--- config.mk ---
export PLATFORM = asap7
export DESIGN_NAME = sreg_link
export DESIGN_NICKNAME = d
export VERILOG_FILES = /design/src/rtl/sreg_link.sv
export SDC_FILE = /design/constraint.sdc
export NUM_CORES = 1
export LEC_CHECK = 0
export BUFFER_PORTS_ARGS = -buffer_cell BUFx2_ASAP7_75t_R
export CAP_MARGIN = 20
export CORE_MARGIN = 1
export CORE_UTILIZATION = 50
export CORNER = BC
export CTS_CLUSTER_DIAMETER = 30
export DETAILED_ROUTE_END_ITERATION = 10
export PLACE_DENSITY = 0.77
export SLEW_MARGIN = 10
export SYNTH_ARGS = -nofsm -noshare
export SYNTH_HDL_FRONTEND = slang
export SYNTH_SLANG_ARGS = --single-unit
--- constraint.sdc ---
# times in ps, capacitances in fF
create_clock -name clk -period 340 [get_ports clk]
set_input_delay 17 -clock clk [delete_from_list [all_inputs] [get_ports clk]]
set_output_delay 17 -clock clk [all_outputs]
set_load 3 [all_outputs]
--- src/rtl/sreg_link.sv ---
// Free-running serial link to an external 74HC595/74HC165-style chain.
// Each frame loads a parallel word, shifts it out MSB first while capturing sdi, then strobes lock.
module sreg_link #(
    parameter int WIDTH   = 16,
    parameter int CLK_DIV = 18
) (
    input  logic             clk,
    input  logic             sclr,
    input  logic [WIDTH-1:0] data,
    output logic [WIDTH-1:0] data_old,
    output logic             sclk,
    output logic             sdo,
    output logic             lock,
    input  logic             sdi,
    output logic             frame_done,
    output logic             busy
);

    localparam int PW = $clog2(CLK_DIV);
    localparam int BW = (WIDTH > 1) ? $clog2(WIDTH) : 1;

    localparam logic [PW-1:0] PCNT_LAST = PW'(CLK_DIV - 1);
    localparam logic [PW-1:0] PCNT_RISE = PW'(CLK_DIV / 2 - 1);
    localparam logic [PW-1:0] PCNT_HALF = PW'(CLK_DIV / 2);
    localparam logic [PW-1:0] PCNT_ONE  = PW'(1);
    localparam logic [BW-1:0] BCNT_TOP  = BW'(WIDTH - 1);
    localparam logic [BW-1:0] BCNT_ONE  = BW'(1);

    typedef enum logic [1:0] {
        ST_LOAD  = 2'd0,
        ST_SHIFT = 2'd1,
        ST_LATCH = 2'd2
    } state_t;

    state_t           state_q, state_d;
    logic [PW-1:0]    pcnt_q, pcnt_d;
    logic [BW-1:0]    bcnt_q, bcnt_d;
    logic [WIDTH-1:0] txsh_q, txsh_d;
    logic [WIDTH-1:0] rxsh_q, rxsh_d;
    logic [WIDTH-1:0] data_old_q, data_old_d;
    logic             sclk_q, sclk_d;
    logic             sdo_q, sdo_d;
    logic             lock_q, lock_d;
    logic             busy_q, busy_d;
    logic             frame_done_q, frame_done_d;

    logic             pcnt_wrap;
    logic [WIDTH-1:0] tx_next;
    logic [WIDTH-1:0] rx_next;

    always_ff @(posedge clk) begin
        if (sclr) begin
            state_q      <= ST_LOAD;
            pcnt_q       <= '0;
            bcnt_q       <= BCNT_TOP;
            txsh_q       <= '0;
            rxsh_q       <= '0;
            data_old_q   <= '0;
            sclk_q       <= 1'b0;
            sdo_q        <= 1'b0;
            lock_q       <= 1'b0;
            busy_q       <= 1'b0;
            frame_done_q <= 1'b0;
        end else begin
            state_q      <= state_d;
            pcnt_q       <= pcnt_d;
            bcnt_q       <= bcnt_d;
            txsh_q       <= txsh_d;
            rxsh_q       <= rxsh_d;
            data_old_q   <= data_old_d;
            sclk_q       <= sclk_d;
            sdo_q        <= sdo_d;
            lock_q       <= lock_d;
            busy_q       <= busy_d;
            frame_done_q <= frame_done_d;
        end
    end

    always_comb begin
        state_d      = state_q;
        pcnt_d       = pcnt_q;
        bcnt_d       = bcnt_q;
        txsh_d       = txsh_q;
        rxsh_d       = rxsh_q;
        data_old_d   = data_old_q;
        sclk_d       = sclk_q;
        sdo_d        = sdo_q;
        lock_d       = lock_q;
        busy_d       = busy_q;
        frame_done_d = 1'b0;

        pcnt_wrap = (pcnt_q == PCNT_LAST);
        // Shift helpers written without part-selects so WIDTH=1 collapses cleanly.
        tx_next   = txsh_q << 1;
        rx_next   = (rxsh_q << 1) | WIDTH'(sdi);

        case (state_q)
            ST_LOAD: begin
                txsh_d  = data;
                pcnt_d  = '0;
                bcnt_d  = BCNT_TOP;
                sdo_d   = data[WIDTH-1];
                sclk_d  = 1'b0;
                lock_d  = 1'b0;
                busy_d  = 1'b1;
                state_d = ST_SHIFT;
            end

            ST_SHIFT: begin
                pcnt_d = pcnt_wrap ? '0 : pcnt_q + PCNT_ONE;
                sclk_d = (pcnt_d >= PCNT_HALF);
                // sdi is captured on the same clk that drives sclk high.
                if (pcnt_q == PCNT_RISE) begin
                    rxsh_d = rx_next;
                end
                if (pcnt_wrap) begin
                    if (bcnt_q == '0) begin
                        lock_d  = 1'b1;
                        state_d = ST_LATCH;
                    end else begin
                        bcnt_d = bcnt_q - BCNT_ONE;
                        txsh_d = tx_next;
                        sdo_d  = tx_next[WIDTH-1];
                    end
                end
            end

            ST_LATCH: begin
                pcnt_d = pcnt_wrap ? '0 : pcnt_q + PCNT_ONE;
                sclk_d = 1'b0;
                if (pcnt_wrap) begin
                    data_old_d   = rxsh_q;
                    frame_done_d = 1'b1;
                    lock_d       = 1'b0;
                    busy_d       = 1'b0;
                    state_d      = ST_LOAD;
                end
            end

            default: begin
                state_d = ST_LOAD;
            end
        endcase
    end

    assign data_old   = data_old_q;
    assign sclk       = sclk_q;
    assign sdo        = sdo_q;
    assign lock       = lock_q;
    assign busy       = busy_q;
    assign frame_done = frame_done_q;

endmodule

==> run metrics, run 1 <==
synthesized area per cell 0.132 µm²; source of the critical timing path state_q[1]; smallest hold slack 4.89 ps; sequential fraction of the synthesis area 0.401; area enclosed by the die boundary 134 µm²; Crit-path slowest cell DFFHQNx1_ASAP7_75t_R; maximum fanout count along the critical path 20; Least-Margin Pin Slew 118 ps; clock period minus final worst setup slack 251 ps; count of TritonRoute iterations in the first routing pass 4; Worst R2R End bcnt_q[3]; standard-cell rows 35; gr ovfl total 0; pin count of the biggest net entering global routing 33; post-route non-filler standard cell count 460; Ports 40; die height 11.6 µm; Final HPWL DP 521 µm; ratio of routed vias to standard cells 7.19; Clk pin slew, worst setup/hold paths 29 ps; unrepaired setup endpoints after global routing false; Core Util, Final 0.572; clk sinks 63; total number of yosys warnings 1; latest clock arrival within the worst-skew pair 49 ps; DR vias 3309; total placed cells including tap cells 426; clock share of power 0.364; total standard cell area after synthesis 45.8 µm²; reg2reg path depth 3; worst rel slew slack 0.632; most common cell after layout, fill and taps aside BUFx2_ASAP7_75t_R; all-layer global routing usage 0.0760; RD Place Congestion 0.540; standby leakage power 31.3 nW; Core ar. 89.8 µm²; max-capacitance violation count 0; Post-DRT Antenna Nets 0; switch share 0.290; setup skew after layout 5.50 ps; run status finished, final reports clean; data arrival time of the worst path 286 ps; deepest clock path buffer count 2; flop and latch count out of synthesis 63; leading cell types in the layout, fill and taps excluded BUFx2_ASAP7_75t_R (66), DFFHQNx1_ASAP7_75t_R (63), OA211x2_ASAP7_75t_R (49); number of nets in the finished design 404; total detailed-routing wirelength 815 µm; Post-route DRC 0; post-synthesis cell type count 33; kind of path behind the tightest hold check primary input to register; crit path kind register to register; Routed WL per cell 1.77 µm; Power per Cell Area 10500 nW/µm²; Die W 11.6 µm; sequence of cells on the critical path NAND2x1 > OAI21x1 > AOI22x1; peak ir drop on the vdd network 2.52 mV; synthesis-to-finish area growth 12.1%; via count of the first global-routing pass 3066; Mapped Cells 346; hold violation count in the final report 0; Starting Density 0.510; required time reported for the critical path endpoint 375 ps; final slew viol count 0; maximum clock frequency 3980 MHz; clock tree root buffer cell BUFx2_ASAP7_75t_R; setup TNS 0 ps; total inserted antenna cells 0; part of the power in combinational logic 0.100; delay contributed by the slowest stage of the critical path 75 ps; power spent charging and discharging nets 156 µW; H-tree lvl count 3; sequential group share of total power 0.537; internal cell power 382 µW; TritonCTS buffer count 9; pre-CTS setup slack 91.4 ps; Post-Syn Nets 365; share of post-route cells with drive strength above 1 0.423; setup slack of the critical path after layout 88.7 ps; slack of the worst reg-to-reg path 89 ps; number of DRC markers in iteration 0 58; final setup violation count 0; first-pass GRT wire length 1.36 mm; period utilisation layout 0.739; worst reg2reg path startpoint state_q[1]; PortBufs 39; clock tree from TritonCTS built; crit start category register; critical path endpoint category register; last element of the critical path bcnt_q[3]
-- per-stage QoR --
| stage | area (µm²) | power, mW |
|---|---|---|
| 5_1_grt | 51.3 | 0.551 |
| 4_1_cts | 51.3 | 0.538 |
| 3_3_place_gp | 48.1 | 0.348 |
| 6_report | 51.3 | 0.538 |
| 3_5_place_dp | 48.1 | 0.348 |
| 2_1_floorplan | 45.8 | 0.342 |
-- synthesized netlist by cell type --
cell type	n	area share
OA211x2_ASAP7_75t_R	49	0.12
INVx2_ASAP7_75t_R	2	0.0025
AND5x1_ASAP7_75t_R	1	0.0025
NOR2x2_ASAP7_75t_R	1	0.0032
DFFHQNx1_ASAP7_75t_R	63	0.40
AO32x1_ASAP7_75t_R	1	0.0025
NOR3x1_ASAP7_75t_R	1	0.0035
BUFx2_ASAP7_75t_R	24	0.038
AND4x1_ASAP7_75t_R	5	0.011
OAI21x1_ASAP7_75t_R	17	0.043
AOI211x1_ASAP7_75t_R	14	0.053
AO21x1_ASAP7_75t_R	22	0.042
OA21x2_ASAP7_75t_R	20	0.045
AO33x2_ASAP7_75t_R	1	0.0032
INVx6_ASAP7_75t_R	1	0.0025
OR5x1_ASAP7_75t_R	3	0.0076
BUFx12f_ASAP7_75t_R	1	0.0057
NAND3x1_ASAP7_75t_R	2	0.0070
AND2x2_ASAP7_75t_R	8	0.015
AOI22x1_ASAP7_75t_R	1	0.0032
AND3x1_ASAP7_75t_R	8	0.015
BUFx6f_ASAP7_75t_R	4	0.013
OR4x1_ASAP7_75t_R	7	0.016
OR2x2_ASAP7_75t_R	2	0.0038
INVx1_ASAP7_75t_R	44	0.042
OR4x2_ASAP7_75t_R	1	0.0025
XOR2x2_ASAP7_75t_R	1	0.0035
OR3x1_ASAP7_75t_R	21	0.040
NOR2x1_ASAP7_75t_R	4	0.0076
XNOR2x2_ASAP7_75t_R	2	0.0070
BUFx3_ASAP7_75t_R	4	0.0076
AO221x1_ASAP7_75t_R	3	0.0095
NAND2x1_ASAP7_75t_R	8	0.015
-- critical path, delay by kind of cell (launching register included) --
family          cells  cell delay (ps)
simple gates        1               70
compound gates      2               88
flops               1               75
-- final cells by class --
| cell class | instances | area [µm²] |
|---|---|---|
| clock buffers | 10 | 0.889 |
| inverters | 47 | 2.16 |
| fillers | 424 | 38.5 |
| well taps | 70 | 2.04 |
| multi-input cells | 203 | 22.3 |
| clock inverters | 6 | 1.04 |
| repair buffers | 61 | 4.51 |
| flip-flops and latches | 63 | 18.4 |
-- layer usage --
metal	global-route usage	vias up	wire [µm]
M4	0.0271	40	74
M1	-	1312	-
M6	0	0	0
M7	0	-	0
M3	0.147	183	390
M2	0.172	1774	320
M5	0.0262	0	29
-- what timing repair did --
action | in CTS | in global routing
hold buffers | 18 | 0
hold endpoints to repair | 16 | 0
setup buffers | 0 | 0
gates resized for setup | 0 | 0
-- how the worst min path moves through the flow --
stage             from  cells after the start    endpoint  slack (ps)
2_1_floorplan  data[0]                      1   txsh_q[0]          22
3_3_place_gp   data[0]                      2   txsh_q[0]          35
3_5_place_dp   data[0]                      2   txsh_q[0]          35
4_1_cts        data[0]                      4   txsh_q[0]           5
5_1_grt        data[0]                      4   txsh_q[0]           4
6_report          sclr                      2  txsh_q[10]           5
-- cell families (layout without fill, tap and decap cells) --
group                     after synthesis  after routing  share of synthesized area
DFF                                    63             63                      0.401
xor gates and xnor gates                3              3                     0.0105
buffers and inverters                  80            124                      0.111
AOI/OAI and AO/OA                     128            128                      0.327
and+or+nand+nor                        72             72                      0.151
-- power groups by stage --
stage / Combinational (mW) / Sequential (mW) / Clock, mW
after CTS: 0.0534 / 0.289 / 0.196
final: 0.0535 / 0.289 / 0.196
after global placement: 0.0483 / 0.299 / 0
after global routing: 0.0557 / 0.289 / 0.206
after floorplan: 0.0448 / 0.297 / 0
after detailed placement: 0.0488 / 0.299 / 0
-- registers in the layout, summed over array words and instances, names as in the netlist --
register,cells
bcnt_q,4
busy,1
data_old,16
frame_done,1
lock,1
pcnt_q,5
rxsh_q,16
sclk,1
sdo,1
state_q,2
txsh_q,15
Power figures use the tool's default switching activity.
==> run 2, diff against run 1 <==
==> constraint.sdc (replaced) <==
# times in ps, capacitances in fF
create_clock -name clk -period 240 [get_ports clk]
set_input_delay 12 -clock clk [delete_from_list [all_inputs] [get_ports clk]]
set_output_delay 12 -clock clk [all_outputs]
set_load 3 [all_outputs]
==> run 2 against run 1 <==
- register-to-register slack lost 51 ps
- clock skew shrank 0.94 ps
- via count grew 0.82%
- largest power group unchanged
==> run metrics, run 2 (synthesis results as in run 1) <==
Area after DPL 49.1 µm²; kind of path behind the tightest hold check primary input to register; latest clock arrival within the worst-skew pair 48 ps; Starting Density 0.510; most common cell after layout, fill and taps aside BUFx2_ASAP7_75t_R; area enclosed by the die boundary 134 µm²; final slew viol count 0; Crit-path slowest cell DFFHQNx1_ASAP7_75t_R; pin count of the biggest net entering global routing 28; maximum clock frequency 4940 MHz; CTS Hold Bufs 19; number of cells on the worst hold path 5; total placed cells including tap cells 438; share of post-route cells with drive strength above 1 0.443; required time reported for the critical path endpoint 286 ps; Final HPWL DP 543 µm; clk sinks 63; deepest clock path buffer count 2; setup skew after layout 4.55 ps; clock period minus final worst setup slack 202 ps; H-tree lvl count 3; max-capacitance violation count 0; DR vias 3336; all-layer global routing usage 0.0766; Ports 40; count of TritonRoute iterations in the first routing pass 4; number of DRC markers in iteration 0 83; unrepaired setup endpoints after global routing false; worst reg2reg path startpoint state_q[1]; sum of buffers and inverters on the critical path 0; post-route non-filler standard cell count 474; final setup violation count 0; detailed-routed wire length on M3 384 µm; peak ir drop on the vdd network 6.15 mV; M4 WL 77 µm; via count of the first global-routing pass 3100; Hold EP txsh_q[9]; critical path endpoint category register; final cell area excluding filler cells 52.5 µm²; routed length on M2 318 µm; die height 11.6 µm; Routed WL per cell 1.71 µm; Post-DRT Antenna Nets 0; data arrival time of the worst path 248 ps; crit start category register; RD Place Congestion 0.535; number of nets in the finished design 418; Post CTS Setup Buffer Count 0; sum of internal, switching and leakage power 793 µW; delay contributed by the slowest stage of the critical path 69 ps; reg2reg path depth 3; slack of the worst reg-to-reg path 38 ps; worst rel slew slack 0.705; gr ovfl total 0; clock tree root buffer cell BUFx2_ASAP7_75t_R; Worst R2R End rxsh_q[15]; PortBufs 39; smallest hold slack 1.82 ps; Die W 11.6 µm; TritonCTS buffer count 9; Clk pin slew, worst setup/hold paths 29 ps; clock tree from TritonCTS built; total detailed-routing wirelength 811 µm; Power per Cell Area 15100 nW/µm²; source of the worst hold timing path data[9]; Worst path top cell family by delay simple AND/OR/NAND/NOR gates; Post-route DRC 0; setup TNS 0 ps; count of instances resized after the clock tree is built 0; total inserted antenna cells 0; ratio of routed vias to standard cells 7.04; Least-Margin Pin Slew 94.4 ps; period utilisation layout 0.843; maximum fanout count along the critical path 16; run status finished, final reports clean; synthesis-to-finish area growth 14.6%; standard-cell rows 35; crit path kind register to register; first-pass GRT wire length 1.37 mm; sequence of cells on the critical path AND4x1 > NAND2x1 > OA211x2; leading cell types in the layout, fill and taps excluded BUFx2_ASAP7_75t_R (68), DFFHQNx1_ASAP7_75t_R (63), OA211x2_ASAP7_75t_R (49); hold violation count in the final report 0; Core ar. 89.8 µm²; standby leakage power 32.8 nW
-- run 2: cell count changes in the layout (fill, tap and decap cells not counted) --
cell | previous run | this run
BUFx12_ASAP7_75t_R | 1 | 0
INVx6_ASAP7_75t_R | 2 | 3
BUFx24_ASAP7_75t_R | 0 | 1
BUFx3_ASAP7_75t_R | 4 | 16
CKINVDCx6p67_ASAP7_75t_R | 1 | 0
BUFx2_ASAP7_75t_R | 66 | 68
-- run 2: final cells by class --
type	instances	area (µm²)
Multi-Input combinational cell	203	22.3
Tap cell	70	2.04
Sequential cell	63	18.4
Inverter	47	2.16
Clock buffer	10	1.09
Clock inverter	6	0.802
Fill cell	461	37.3
Timing Repair Buffer	75	5.70
-- run 2: worst max-delay path by stage --
stage,startpoint,end,slack [ps],cells after the start
final,state_q[1],rxsh_q[15],38,3
after global routing,state_q[1],rxsh_q[15],29,3
after CTS,state_q[1],rxsh_q[1],38,3
after detailed placement,state_q[1],rxsh_q[1],37,3
after global placement,state_q[1],rxsh_q[5],41,3
after floorplan,pcnt_q[2],data_old[10],61,6
-- run 2: worst min-delay path, delay by kind of cell --
kind / cells / cell delay, ps
buffers and inverters: 2 / 23
AOI/OAI and AO/OA: 3 / 28
-- run 2: power by group --
group          switching [mW]  internal, mW
Clock                   0.177         0.126
Sequential            0.00520         0.402
Combinational          0.0401        0.0420
Total                   0.223         0.570
-- run 2: through the flow --
stage	setup WS, ps	util
final	37.6	0.585
after global routing	28.6	0.585
after CTS	37.8	0.584
after detailed placement	36.5	0.547
after global placement	40.7	0.547
after floorplan	61.1	-
-- run 2: routing by layer --
layer / vias up / GRT usage / part of all wire
M1: 1340 / - / -
M2: 1770 / 0.178 / 0.39
M3: 190 / 0.146 / 0.47
M4: 36 / 0.0235 / 0.095
M5: 0 / 0.0283 / 0.038
M6: 0 / 0 / 0
M7: - / 0 / 0
==> run 3, diff against run 2 <==
==> constraint.sdc (replaced) <==
# times in ps, capacitances in fF
create_clock -name clk -period 200 [get_ports clk]
set_input_delay 10 -clock clk [delete_from_list [all_inputs] [get_ports clk]]
set_output_delay 10 -clock clk [all_outputs]
set_load 3 [all_outputs]
==> run 3 against run 2 <==
- register-to-register slack lost 27 ps
- global-route usage shrank 0.061 points
- clock skew shrank 0.32 ps
- via count grew 1.6%
- non-clock buffer count grew 12
- setup slack lost 27 ps
- clock power is essentially flat
- die area is the same
- final cell count grew 2.5%
- critical endpoint is now txsh_q[11]
- largest cell class unchanged
==> run metrics, run 3 (synthesis results as in run 1) <==
crit start category register; total inserted antenna cells 0; period utilisation layout 0.946; die height 11.6 µm; final cell area excluding filler cells 53.4 µm²; reg2reg path depth 5; RD Place Congestion 0.536; total placed cells including tap cells 445; gr ovfl total 0; Post-route DRC 0; multi-input logic area 22.4 µm²; TritonCTS buffer count 9; PortBufs 39; hold violation count in the final report 0; Final HPWL DP 556 µm; pin count of the biggest net entering global routing 36; pre-CTS setup slack 7.85 ps; ratio of routed vias to standard cells 6.98; source of the worst hold timing path data[1]; Ports 40; H-tree lvl count 3; sum of internal, switching and leakage power 892 µW; synthesis-to-finish area growth 16.5%; leading cell types in the layout, fill and taps excluded BUFx2_ASAP7_75t_R (73), DFFHQNx1_ASAP7_75t_R (63), OA211x2_ASAP7_75t_R (49); Core Util, Final 0.594; Least-Margin Pin Slew 74.9 ps; maximum fanout count along the critical path 17; Worst R2R End txsh_q[11]; Routed WL per cell 1.69 µm; number of DRC markers in iteration 0 98; sum of buffers and inverters on the critical path 1; Power per Cell Area 16700 nW/µm²; total detailed-routing wirelength 821 µm; number of cells on the worst hold path 5; max-capacitance violation count 0; area enclosed by the die boundary 134 µm²; clock tree from TritonCTS built; unrepaired setup endpoints after global routing false; standby leakage power 34.0 nW; maximum clock frequency 5280 MHz; crit path kind register to register; count of TritonRoute iterations in the first routing pass 3; peak ir drop on the vdd network 5.34 mV; final slew viol count 0; Hold EP txsh_q[1]; clock tree root buffer cell BUFx2_ASAP7_75t_R; data arrival time of the worst path 224 ps; share of post-route cells with drive strength above 1 0.462; all-layer global routing usage 0.0760; clk sinks 63; run status finished, final reports clean; Post-DRT Antenna Nets 0; Post CTS Setup Buffer Count 0; slack of the worst reg-to-reg path 11 ps; Worst path top cell family by delay simple AND/OR/NAND/NOR gates; final setup violation count 0; Area after DPL 49.9 µm²; Sequential cell area 18.4 µm²; required time reported for the critical path endpoint 234 ps; clock period minus final worst setup slack 189 ps; worst reg2reg path startpoint bcnt_q[1]; latest clock arrival within the worst-skew pair 47 ps; delay contributed by the slowest stage of the critical path 54 ps; Clk pin slew, worst setup/hold paths 28 ps; Crit-path slowest cell DFFHQNx1_ASAP7_75t_R; Core ar. 89.8 µm²; standard-cell rows 35; setup TNS 0 ps; setup slack of the critical path after layout 10.7 ps; source of the critical timing path bcnt_q[1]; via count of the first global-routing pass 3081; DR vias 3390; worst rel slew slack 0.766; deepest clock path buffer count 2; Stages on worst setup path 5; most common cell after layout, fill and taps aside BUFx2_ASAP7_75t_R; first-pass GRT wire length 1.35 mm; sequence of cells on the critical path AND4x1 > OR2x2 > OAI21x1 > BUFx3 > AOI211x1; Starting Density 0.510; number of nets in the finished design 430; smallest hold slack 1.40 ps; setup skew after layout 4.23 ps; critical path endpoint category register; Die W 11.6 µm; post-route non-filler standard cell count 486; kind of path behind the tightest hold check primary input to register; fillcell total 454
run 3: cell count changes in the layout (fill, tap and decap cells not counted), sizes merged:
cell / change
BUF: +11
INV: +1
run 3: how the worst max path moves through the flow:
stage                         endpoint
after global routing        txsh_q[10]
after detailed placement     txsh_q[5]
after global placement       txsh_q[5]
after CTS                   txsh_q[10]
after floorplan           data_old[10]
final                       txsh_q[11]
run 3: area by class of cell:
class	instances	area share
clock inverters	7	0.0169
flip-flops and latches	63	0.344
clock buffers	9	0.0123
inverters	47	0.0404
multi-input cells	203	0.420
well taps	70	0.0382
repair buffers	87	0.128
run 3: power breakdown:
group	total (mW)	internal, mW	leakage, nW	switching (mW)
clock	0.302	0.0894	0.931	0.212
sequential	0.489	0.482	10.1	0.00669
combinational	0.102	0.0528	22.9	0.0488
total	0.892	0.624	34.0	0.268
run 3: timing repair:
| action | 4_1_cts | 5_1_grt |
|---|---|---|
| gates resized for setup | 0 | 1 |
| endpoints found under the hold margin | 17 | 1 |
| hold buffers | 24 | 1 |
| endpoints found under the setup margin | 0 | 16 |
run 3: worst reg2reg max path: stages (launching register included):
cell and delay, ps:
DFFHQNx1_ASAP7_75t_R 54, AND4x1_ASAP7_75t_R 32, OR2x2_ASAP7_75t_R 33, OAI21x1_ASAP7_75t_R 13, BUFx3_ASAP7_75t_R 28, AOI211x1_ASAP7_75t_R 18
run 3: layer usage:
| metal | vias up | track usage | share of wire | routed length, µm |
|---|---|---|---|---|
| M7 | - | 0 | 0 | 0 |
| M3 | 190 | 0.142 | 0.47 | 389 |
| M1 | 1364 | - | - | - |
| M4 | 35 | 0.0265 | 0.083 | 68 |
| M2 | 1801 | 0.177 | 0.40 | 328 |
| M5 | 0 | 0.0280 | 0.041 | 34 |
| M6 | 0 | 0 | 0 | 0 |
